===== src/rtl/hc_piso_tx.sv =====
`default_nettype none
// ============================================================================
// Module   : hc_piso_tx
// Purpose  : Parallel-in / serial-out transmitter. A start request captures
//            an 8-bit parallel word, which is then shifted out one bit per
//            DIV clocks with a bit strobe and busy/done status. Modelled as a
//            17-pin device using library pin numbering.
// Revision : 1.0 - initial release
// ----------------------------------------------------------------------------
// Parameters
//   DIV        clocks per serial bit, legal range 1..256
//   MSB_FIRST  1 = D7 transmitted first, 0 = D0 transmitted first
// Ports
//   p1         in   synchronous active-high reset
//   p2         in   clock (rising edge)
//   p3..p10    in   parallel data D0..D7
//   p11        in   DS, serial fill bit entering the vacated tail
//   p12        in   start request
//   p13        out  Q, current serial bit (head of shift register)
//   p14        out  nQ, inverse of Q
//   p15        out  busy, high while a word is being shifted
//   p16        out  done, one-cycle pulse after the last bit period
//   p17        out  bit strobe, first cycle of each bit period
// ============================================================================
module hc_piso_tx #(
  parameter int DIV       = 1,
  parameter bit MSB_FIRST = 1'b1
) (
  input  logic p1,
  input  logic p2,
  input  logic p3,
  input  logic p4,
  input  logic p5,
  input  logic p6,
  input  logic p7,
  input  logic p8,
  input  logic p9,
  input  logic p10,
  input  logic p11,
  input  logic p12,
  output logic p13,
  output logic p14,
  output logic p15,
  output logic p16,
  output logic p17
);

  // Terminal value of the per-bit divider. DIV=256 maps onto 8'hFF.
  localparam logic [7:0] DIV_LAST = 8'(DIV - 1);

  typedef enum logic [1:0] {
    ST_IDLE  = 2'd0,
    ST_SHIFT = 2'd1,
    ST_DONE  = 2'd2
  } state_t;

  // --------------------------------------------------------------------------
  // Pin aliases
  // --------------------------------------------------------------------------
  logic       clk;
  logic       rst;
  logic [7:0] d_word;
  logic       ds;
  logic       start;

  assign clk    = p2;
  assign rst    = p1;
  assign d_word = {p10, p9, p8, p7, p6, p5, p4, p3};
  assign ds     = p11;
  assign start  = p12;

  // --------------------------------------------------------------------------
  // State
  // --------------------------------------------------------------------------
  state_t     state_q,  state_d;
  logic [7:0] sr_q,     sr_d;
  logic [2:0] bitcnt_q, bitcnt_d;
  logic [7:0] divcnt_q, divcnt_d;

  // Decoded helpers
  logic       bit_end;   // last clock of the current bit period
  logic       head_bit;  // bit currently presented on Q
  logic [7:0] sr_shifted;

  assign bit_end = (divcnt_q == DIV_LAST);

  // Shift direction: the head moves away and DS fills the opposite end, so
  // after a full word the register holds the last eight DS samples.
  generate
    if (MSB_FIRST) begin : g_msb_first
      assign head_bit   = sr_q[7];
      assign sr_shifted = {sr_q[6:0], ds};
    end else begin : g_lsb_first
      assign head_bit   = sr_q[0];
      assign sr_shifted = {ds, sr_q[7:1]};
    end
  endgenerate

  // --------------------------------------------------------------------------
  // Next-state logic
  // --------------------------------------------------------------------------
  always_comb begin
    state_d  = state_q;
    sr_d     = sr_q;
    bitcnt_d = bitcnt_q;
    divcnt_d = divcnt_q;

    case (state_q)
      ST_IDLE: begin
        if (start) begin
          sr_d     = d_word;
          bitcnt_d = 3'd0;
          divcnt_d = 8'd0;
          state_d  = ST_SHIFT;
        end
      end

      ST_SHIFT: begin
        // Start is deliberately ignored while a word is in flight.
        if (bit_end) begin
          divcnt_d = 8'd0;
          sr_d     = sr_shifted;
          if (bitcnt_q == 3'd7) begin
            state_d = ST_DONE;
          end else begin
            bitcnt_d = bitcnt_q + 3'd1;
          end
        end else begin
          divcnt_d = divcnt_q + 8'd1;
        end
      end

      ST_DONE: begin
        // Accepting start here gives back-to-back words with only the
        // single DONE cycle between them.
        if (start) begin
          sr_d     = d_word;
          bitcnt_d = 3'd0;
          divcnt_d = 8'd0;
          state_d  = ST_SHIFT;
        end else begin
          state_d  = ST_IDLE;
        end
      end

      default: begin
        state_d = ST_IDLE;
      end
    endcase
  end

  // --------------------------------------------------------------------------
  // Registers
  // --------------------------------------------------------------------------
  always_ff @(posedge clk) begin
    if (rst) begin
      state_q  <= ST_IDLE;
      sr_q     <= 8'd0;
      bitcnt_q <= 3'd0;
      divcnt_q <= 8'd0;
    end else begin
      state_q  <= state_d;
      sr_q     <= sr_d;
      bitcnt_q <= bitcnt_d;
      divcnt_q <= divcnt_d;
    end
  end

  // --------------------------------------------------------------------------
  // Outputs
  // --------------------------------------------------------------------------
  assign p13 = head_bit;
  assign p14 = ~head_bit;
  assign p15 = (state_q == ST_SHIFT);
  assign p16 = (state_q == ST_DONE);
  assign p17 = (state_q == ST_SHIFT) && (divcnt_q == 8'd0);

endmodule

`default_nettype wire


===== config.mk =====
export PLATFORM = ihp-sg13g2
export DESIGN_NAME = hc_piso_tx
export DESIGN_NICKNAME = d
export VERILOG_FILES = /design/src/rtl/hc_piso_tx.sv
export SDC_FILE = /design/constraint.sdc
export NUM_CORES = 1
export LEC_CHECK = 0
export BUFFER_PORTS_ARGS = -buffer_cell sg13g2_buf_2
export CAP_MARGIN = 30
export CORE_MARGIN = 25
export CORE_UTILIZATION = 36
export DETAILED_ROUTE_END_ITERATION = 16
export PLACE_DENSITY = 0.6
export SYNTH_ARGS = -nofsm -noshare
export SYNTH_HDL_FRONTEND = slang
export SYNTH_SLANG_ARGS = --single-unit

===== constraint.sdc =====
create_clock -name p2 -period 2.1 [get_ports p2]
set_input_delay 0.21 -clock p2 [delete_from_list [all_inputs] [get_ports p2]]
set_output_delay 0.21 -clock p2 [all_outputs]
set_load 0.02 [all_outputs]

# Word level (Yosys, flattened, before mapping)
# Cells that the tools add are included.
# totals
reg_bits	21
out_inout_bits	5
wordCells	39
in_bits	12
# classes
bitwise_logic	1
add_sub_neg	2
n_reduce_logical	9
n_eq_ne	8
muxes	15
# op_table
operator	n
8-bit 2-to-1 mux	4
8-bit case mux with 2 select lines	2
3-bit 2-to-1 mux	3
8-bit by 1-bit adder with 8-bit output, second input constant	1
8-bit zero test	1
2-bit 2-to-1 mux	3
2-bit by 1-bit != test with 1-bit output, second input constant	3
2-bit case mux with 3 select lines	1
3-bit case mux with 2 select lines	1
3-bit AND reduction	2
2-bit != test, second input constant	2
4-bit AND reduction	1
3-bit by 1-bit adder with 3-bit output, second input constant	1
3-bit == test, second input constant	1
2-bit by 1-bit == test with 1-bit output, second input constant	1
2-bit == test, second input constant	1
2-bit zero test	1
2-bit AND reduction	1
2-bit nonzero test	1
2-bit OR reduction	1
1-bit logical AND	1
1-bit 2-to-1 mux	1
1-bit NOT	1

# Depth between registers and ports, before layout
# Gate-level depths: netlist of run 1.
# depth
ltp_word	4
depth_mapped	7
mapped_depth_nobuf	5

# Worst setup path before layout of run 1
# Ideal clock, no wire load.
# synth_path
path_kind	register -> register
start	register divcnt_q[0]
end	register bitcnt_q[2]
required_time_ns	1.975
setup_ns	0.125
synth_period_minus_slack_ns	0.967
stages_incl_launch_ff	7
setup_slack_ns	1.133
arrival_ns	0.841
n_path_buf	2
path_cell_list	dfrbpq_1 nor4_2 and3_1 buf_8 buf_16 nand3_1 a21oi_1
# synth_between
elab_chain_cells	3
# synth_lines
item	line_no	text
start: declaration	78	logic [7:0] divcnt_q, divcnt_d;
start signal: assignment	165	divcnt_q <= divcnt_d;
8-bit zero test	85	assign bit_end = (divcnt_q == DIV_LAST);
2-bit by 1-bit != test with 1-bit output (no line)	-	
4-bit AND reduction (no line)	-	
end signal: assignment	164	bitcnt_q <= bitcnt_d;
end: declaration	77	logic [2:0] bitcnt_q, bitcnt_d;
# No other way between the ends.
# A chain may end at the register's enable or synchronous reset.

# Worst setup path in the final report of run 1
# layout_path
start	register state_q[0]
end	output port p17
# layout_between
elab_chain_cells	2
# layout_lines
item	line_no	text
start: declaration	75	state_t state_q, state_d;
start signal: assignment	162	state_q <= state_d;
2-bit by 1-bit == test with 1-bit output	176	assign p17 = (state_q == ST_SHIFT) && (divcnt_q == 8'd0);
1-bit logical AND	176	
end: declaration	45	output logic p17
# No other way between the ends.

==> results of run 1 <==
how the worst min path moves through the flow:
stage	start	to	cells after the start
floorplan	bitcnt_q[2]	bitcnt_q[2]	2
global placement	sr_q[0]	sr_q[1]	2
detailed placement	sr_q[0]	sr_q[1]	2
CTS	p1	divcnt_q[1]	2
global route	p1	divcnt_q[1]	2
finish	p1	divcnt_q[1]	2
stage by stage:
stage                     setup slack [ns]  area [sq um]  hold slack (ns)  std cells
after floorplan                      1.133          2119           0.2784        133
after global placement              0.8664          2208           0.2904        149
after detailed placement            0.8222          2208           0.2963        149
after CTS                           0.6049          2297           0.1581        157
after global routing                0.4745          2297           0.1564        157
final                               0.6109          2297           0.1674        157
report_power, final:
part	total [mW]	switching, mW	internal [mW]
logic	0.0673	0.0436	0.0236
registers	0.568	0.00505	0.563
clock network	0.183	0.0908	0.0919
total	0.818	0.139	0.678
layout make-up:
type	count	area [sq um]	share of cell area, %
multi-input combinational	72	765.7	33.33
tie	21	152.4	6.635
inverter	13	72.58	3.160
sequential	21	1029	44.79
timing repair buffer	22	188.7	8.215
clock inverter	3	16.33	0.7109
clock buffer	5	72.58	3.160
state kept, by name (all words and copies together), names as in the netlist:
signal,flops
bitcnt_q,3
divcnt_q,8
sr_q,8
state_q,2
cells by family (layout without fill, tap and decap cells):
group / Yosys count / after routing / share of synthesized area [%]
AO/OA/AOI/OAI: 32 / 32 / 17.28
XOR/XNOR: 2 / 2 / 1.471
buffers and inverters: 19 / 43 / 8.732
flip-flops: 21 / 21 / 52.12
other: 1 / 21 / 0.3677
AND/OR/NAND/NOR: 38 / 38 / 20.04
Yosys cell counts:
cell and count:
dfrbpq_1 21, tiehi 1, buf_2 1, nand2_1 3, buf_1 3, nor2_1 6
nand3_1 6, nor4_1 1, nor4_2 2, a21oi_1 8, buf_16 1, xor2_1 1
nand4_1 3, o21ai_1 13, nor3_1 1, and4_1 2, or2_1 1, or3_1 1
inv_2 1, buf_8 1, nand2b_1 2, a22oi_1 2, nor2_2 1, a221oi_1 8
a21o_1 1, nand3b_1 4, and3_1 1, nor2b_1 2, and2_1 2, inv_1 12
xnor2_1 1
layout by cell type (no fill, tap or decap), drive strengths merged:
cell / n
and3: 1
a221oi: 8
nand4: 3
nor2: 7
nand2b: 2
and2: 2
tiehi: 21
or2: 1
a21oi: 8
nor3: 1
nand3b: 4
o21ai: 13
a21o: 1
nand3: 6
xnor2: 1
dfrbpq: 21
and4: 2
or3: 1
xor2: 1
a22oi: 2
nand2: 3
inv: 16
buf: 27
nor2b: 2
nor4: 3
critical path, delay by kind of cell, from the launching register on:
family / cells / cell delay, ns
buf+inv: 4 / 0.54
simple gates: 2 / 0.34
flops: 1 / 0.20
layer usage:
metal / vias up / global-route usage [%]
Metal1: 487 / -
Metal5: - / 0
Metal3: 6 / 5.101
Metal2: 377 / 7.986
Metal4: 0 / 0
==> reports/results.ini, run 1 <==
[clock_network]
post_cts_resized = 0
holdBufCountCts = 0
cts-root-buf = buf_4
clk_pin_slew_ns = 0.04
cts_sinks = 21
cts_tree = built
clkLatencyLatePin_ns = 0.19
htreeDepth = 2
cts_setup_buffers = 0
cts_made_buffers = 5
clockBufferDepth = 2

[power]
power_uw = 818.1
vdd_ir_drop_max_mv = 1.926
powerDensity_mw_per_mm2 = 356.1
p_leak_nw = 191.0

[grt]
grt_pass1_wl_um = 5407
grt_antenna_before_repair = 0
overflow = 0
grt_max_degree = 9
grt_usage_pct = 3.190
grt_pass1_vias = 925

[placement]
gp_congestion = 0.4974
portBuffers = 16
dp_hpwl_um = 2615

[setup_path]
slowest_stage = dfrbpq_1
r2r_end = sr_q[2]
crit_type = reg2out
rrSetupSlack_ns = 0.91
critPathCapture = p17
max_stage_delay_ns = 0.20
crit_top_cell = buf_1
required_ns = 1.89
worstPathMaxFanout = 8
r2r_cells = 6
crit_arrival_ns = 1.28
startpoint_type = flip-flop
r2r-start = state_q[0]
worstSetupStartpoint = state_q[0]
path_cells = nand2b_1 -> inv_2 -> and3_1 -> buf_1 -> buf_1 -> buf_2
worstSetupEndpointType = output pin

[status]
outcome = complete, no violations

[die]
ioPinCount = 17
num_tap_cells = 0
die-area_sq_mm = 0.01539
core_area_sq_mm = 0.005274
dieHeight_um = 124.1
start_util_pct = 37.43
die_w_um = 124.1
rows = 19

[timing]
hold_violations = 0
drv_fanout = 0
fmax_ghz = 0.6716
rsz0062_at_grt = false
finalSetupTns_ns = 0
slew_violations = 0
min_period_over_period_pct = 70.91
tightest_slew_ns = 0.2137
fin_worst_skew_ns = 0.003158
relSlewSlack_pct = 91.48
setup_viol = 0
min_period_ns = 1.489

[logic_synthesis]
synth_top_area_share_pct = 52.12
synth.largest_area_cell = dfrbpq_1
avgSynthCellArea_sq_um = 17.47
netlist_area_sq_mm = 0.001974
synth_cells = 113
yosys_warnings = 1
synthTopCellsByArea = dfrbpq_1, o21ai_1, a221oi_1
synth_cell_types = 31
yosys_register_bits = 21
ys_seq_area_share_pct = 52.12

[cells_and_area]
synthToLayoutAreaGrowth_pct = 16.36
fin_util_pct = 43.55
drive_gt1_share_pct = 15.92
antenna_cells = 0
nets = 168
fill_cells = 344

[routing]
drt-total-wl_um = 3269
wl_metal3_um = 1419
wl_per_cell_um = 20.82
drtPass1Iterations = 4
wl_metal4_um = 10
wl_metal2_um = 1839
antenna_left = 0
drt-initial-drc-count = 46
via_per_inst = 5.541
top_layer = Metal4
dr_total_vias = 870
post-route-drc-count = 0

[run]
drv_cap = 0

[worst_hold_path]
hp-class = in2reg

No activity file was read; power rests on OpenSTA's default activity.
==> inputs of run 2 (changes only) <==
- ABC_AREA: unset -> 1
- clock period: 2.1 -> 1.38 ns (I/O delays scaled with it)
==> run 2 against run 1 <==
Net effect: via count grew 11%; setup slack lost 0.33 ns; wire length grew 7.6%; synthesized area grew 2.5%; clock power grew 56%; synthesized cell count grew 22%; sequential power grew 54%; critical path depth grew 2; first-iteration DRC count grew 35%; power grew 57%.
==> reports/results.ini, run 2 <==
[status]
outcome = complete, no violations

[routing]
antenna_left = 0
drtPass1Iterations = 4
post-route-drc-count = 0
drt-total-wl_um = 3516
via_per_inst = 5.255
drt-initial-drc-count = 62
wl_per_cell_um = 19.11
dr_total_vias = 967

[cells_and_area]
drive_gt1_share_pct = 15.22
fin_cells = 184
synthToLayoutAreaGrowth_pct = 18.83
antenna_cells = 0
stdcell_area_sq_mm = 0.002404
fin_util_pct = 44.99
final_common_cell = a21oi_1
nets = 195
final_cell_mix = a21oi_1, dfrbpq_1, tiehi, nand2_1, buf_2
fill_cells = 353
reg.largest.list = divcnt_q (8), sr_q (8), bitcnt_q (3)

[grt]
top_usage_layer = Metal2
grt_usage_pct = 3.488
grt_max_degree = 9
use_metal2_pct = 9.166
grt_pass1_wl_um = 5954
grt_pass1_vias = 991
grt_antenna_before_repair = 0
overflow = 0
grtUsagemetal3_pct = 5.245
metal4_usage_pct = 0

[logic_synthesis]
yosys_warnings = 1
synthTopCellsByArea = dfrbpq_1, a21oi_1, nand2_1
synth_ff_type = dfrbpq_1
synth_cells = 138
synth_most_common_cell = a21oi_1
synth.largest_area_cell = dfrbpq_1
yosys_register_bits = 21
yosys-top-cells-count = a21oi_1, dfrbpq_1, nand2_1, nor2_1, o21ai_1
avgSynthCellArea_sq_um = 14.66
synth_top_area_share_pct = 50.85
synth_cell_types = 21
netlist_area_sq_mm = 0.002023
ys_seq_area_share_pct = 50.85

[power]
p_seq_share_pct = 68.0
p_sw_share_pct = 18.10
p_leak_nw = 188.0
vdd_ir_drop_max_mv = 5.822
comb_power_share_pct = 9.6
powerDensity_mw_per_mm2 = 533.0
power.share.clock_pct = 22.3
power.net_switching_uw = 231.9
p_int_mw = 1.049
power_mw = 1.281

[setup_path]
crit_type = reg2reg
crit_arrival_ns = 1.17
worstSetupEndpointType = flip-flop
r2r_end = sr_q[4]
worstPathMaxFanout = 8
required_ns = 1.46
startpoint_type = flip-flop
r2r_cells = 8
r2r-start = divcnt_q[4]
rrSetupSlack_ns = 0.28

[clock_network]
clk_pin_slew_ns = 0.04
htreeDepth = 2
clkLatencyLatePin_ns = 0.19
post_cts_resized = 0
cts_tree = built
cts_setup_buffers = 0
cts_made_buffers = 5
holdBufCountCts = 0
clockBufferDepth = 2
cts_sinks = 21
cts-root-buf = buf_4

[placement]
dp_hpwl_um = 2771
postPlaceCellArea_sq_mm = 0.002315
place_ws_ns = 0.2814
portBuffers = 16
gp_congestion = 0.4748
numPlacedInstances = 176

[die]
die_w_um = 125.0
core_area_sq_mm = 0.005343
dieHeight_um = 125.0
die-area_sq_mm = 0.01562
ioPinCount = 17
num_tap_cells = 0
rows = 19
start_util_pct = 37.86

[timing]
rsz0062_at_grt = false
worst_slack_ns = 0.2810
relSlewSlack_pct = 91.67
slew_violations = 0
hold_violations = 0
finalSetupTns_ns = 0
fin_worst_skew_ns = 0.002836
min_period_ns = 1.099
whs_ns = 0.1169
drv_fanout = 0
setup_viol = 0
fmax_ghz = 0.9099
min_period_over_period_pct = 79.64
tightest_slew_ns = 0.2088

[worst_hold_path]
hp-class = in2reg
min_from = p1
min_to = divcnt_q[3]
hold-path-cell-count = 2

[run]
drv_cap = 0

[run 2: per-layer routing]
metal   share of wire, %  wire length, um  vias to the layer above
Metal1                 -                -                      544
Metal2                56             1961                      409
Metal3                42             1474                       14
Metal4               2.3               80                        0
Metal5                 0                0                        -
[run 2: critical path: stages, from the launching register on]
cell	delay, ns
dfrbpq_1	0.22
nor2_1	0.08
nand2_1	0.08
nor2_2	0.08
nand2_2	0.06
nand2_1	0.10
buf_1	0.18
buf_1	0.11
a21oi_1	0.06
[run 2: power by group through the flow]
stage | registers (mW) | clock network (mW) | logic (mW)
after detailed placement | 0.883 | 0 | 0.123
after CTS | 0.872 | 0.299 | 0.124
after global placement | 0.882 | 0 | 0.123
after floorplan | 0.881 | 0 | 0.0876
final | 0.872 | 0.286 | 0.123
after global routing | 0.873 | 0.329 | 0.142
[run 2: cells by family after synthesis]
logic type	Yosys count	synth area share, %
AND/OR/NAND/NOR	57	23.68
AO/OA/AOI/OAI	41	18.92
other	1	0.3587
flip-flops	21	50.85
buffers and inverters	18	6.188
[run 2: worst max path at each step]
stage                startpoint          end  cells after the start
floorplan            state_q[0]  bitcnt_q[0]                      8
global placement     state_q[0]  divcnt_q[3]                      6
detailed placement   state_q[0]  divcnt_q[3]                      6
CTS                  state_q[0]          p15                      4
global route         state_q[0]  divcnt_q[2]                      6
finish              divcnt_q[4]      sr_q[4]                      8
[run 2: area by class of cell]
class / count / area (sq um) / share of cell area (%)
sequential: 21 / 1029 / 42.79
clock buffer: 5 / 72.58 / 3.019
multi-input combinational: 98 / 861.8 / 35.85
tie: 21 / 152.4 / 6.340
timing repair buffer: 24 / 203.2 / 8.453
clock inverter: 3 / 16.33 / 0.6792
inverter: 12 / 68.95 / 2.868
==> inputs of run 3 (changes only) <==
- PLACE_DENSITY: 0.6 -> 0.62
- clock period: 1.38 -> 0.9 ns (I/O delays scaled with it)
==> run 3 against run 2 <==
Net effect: the flow now finishes with violations (negative setup slack); hold slack worse by 0.062 ns; clock-buffer cell count stayed put; global-route usage is 0.34 points higher; largest cell class unchanged; register-to-register slack worse by 0.33 ns.
==> reports/results.ini, run 3 (same netlist as run 2, synthesis figures left out) <==
[setup_path]
startpoint_type = flip-flop
required_ns = 0.97
crit_type = reg2reg
worstSetupEndpointType = flip-flop
crit_arrival_ns = 1.02
max_stage_delay_ns = 0.20
worstPathMaxFanout = 3
slowest_stage = dfrbpq_2
cp_num_buf_inv = 2
critical_path.top_delay_family = simple AND/OR/NAND/NOR gates
path_cells = buf_1 -> nand3_1 -> nor2_2 -> nand4_1 -> buf_2 -> o21ai_1 -> nand2_1 -> nor2_1

[timing]
setup_viol = 6
min_period_ns = 0.9445
drv_fanout = 0
hold_violations = 0
fmax_ghz = 1.059
worst_slack_ns = -0.04447
whs_ns = 0.05510
finalSetupTns_ns = -0.2061
min_period_over_period_pct = 104.9
tightest_slew_ns = 0.1615
rsz0062_at_grt = true
fin_worst_skew_ns = 0.005315
relSlewSlack_pct = 93.56
slew_violations = 0

[cells_and_area]
reg.largest.list = divcnt_q (8), sr_q (8), bitcnt_q (3)
fin_cells = 214
stdcell_area_sq_mm = 0.002803
seqCellArea_sq_mm = 0.001038
final_cell_mix = a21oi_1, buf_2, buf_1, tiehi, dfrbpq_1
fill_cells = 329
antenna_cells = 0
synthToLayoutAreaGrowth_pct = 38.57
fin_util_pct = 52.46
nets = 225
drive_gt1_share_pct = 29.91
final_common_cell = a21oi_1
multi_input_area_sq_um = 929.0

[clock_network]
clockBufferDepth = 2
clkLatencyLatePin_ns = 0.19
cts_sinks = 21
cts_tree = built
clk_pin_slew_ns = 0.04
cts_made_buffers = 5
htreeDepth = 2
cts-root-buf = buf_4

[grt]
grt_usage_pct = 3.824
grt_pass1_wl_um = 6732
grt_max_degree = 9
grt_antenna_before_repair = 0
grt_pass1_vias = 1123
overflow = 0

[routing]
wl_metal2_um = 2358
top_layer = Metal5
drtPass1Iterations = 4
wl_per_cell_um = 19.28
drt-total-wl_um = 4126
dr_total_vias = 1102
drt-initial-drc-count = 57
via_per_inst = 5.150
wl_metal4_um = 68
post-route-drc-count = 0
wl_metal3_um = 1683
antenna_left = 0

[power]
vdd_ir_drop_max_mv = 6.481
power_mw = 2.056
p_leak_nw = 169.3
powerDensity_mw_per_mm2 = 733.6

[run]
drv_cap = 0

[die]
die_w_um = 125.0
num_tap_cells = 0
core_area_sq_mm = 0.005343
dieHeight_um = 125.0
die-area_sq_mm = 0.01562
rows = 19
start_util_pct = 37.86
ioPinCount = 17

[placement]
numPlacedInstances = 197
gp_congestion = 0.4765
portBuffers = 16
dp_hpwl_um = 3088
postPlaceCellArea_sq_mm = 0.002473
place_ws_ns = -0.08660

[status]
outcome = complete, but fails checks
failed_checks = negative setup slack

[worst_hold_path]
hp-class = in2reg

run 3: timing repair:
item                       4_1_cts  5_1_grt
cloned                           0        0
setup endpoints to repair       16       21
resized for setup               19       20
hold buffers                     0        0
pin swaps                        4        5
setup buffers                    4        6
run 3: area by class of cell:
type	count	area share [%]
Sequential cell	21	37.02
Multi-Input combinational cell	98	33.14
Timing Repair Buffer	54	18.71
Tie cell	21	5.437
Clock buffer	5	2.589
Inverter	12	2.524
Clock inverter	3	0.5825
run 3: final timing paths:
check | to | cells after the start | start | slack [ns]
setup / recovery | divcnt_q[7] | 8 | divcnt_q[0] | -0.04
hold / removal | divcnt_q[1] | 2 | p1 | 0.06
setup reg to reg | divcnt_q[7] | 8 | divcnt_q[0] | -0.04
hold reg to reg | bitcnt_q[2] | 2 | bitcnt_q[2] | 0.31
run 3: layer usage:
metal   vias to the layer above  GRT usage, %
Metal1                      607             -
Metal5                        -             0
Metal4                        3             0
Metal3                       14         5.972
Metal2                      478         9.758
run 3: report_power, final:
group	switching (mW)	total [mW]	internal (mW)
clock	0.233	0.448	0.215
combinational	0.138	0.272	0.134
sequential	0.0168	1.34	1.32
run 3: worst reg2reg max path, stage delays in order (launching register included):
cell	delay, ns
dfrbpq_2	0.20
buf_1	0.07
nand3_1	0.12
nor2_2	0.09
nand4_1	0.09
buf_2	0.11
o21ai_1	0.04
nand2_1	0.06
nor2_1	0.05
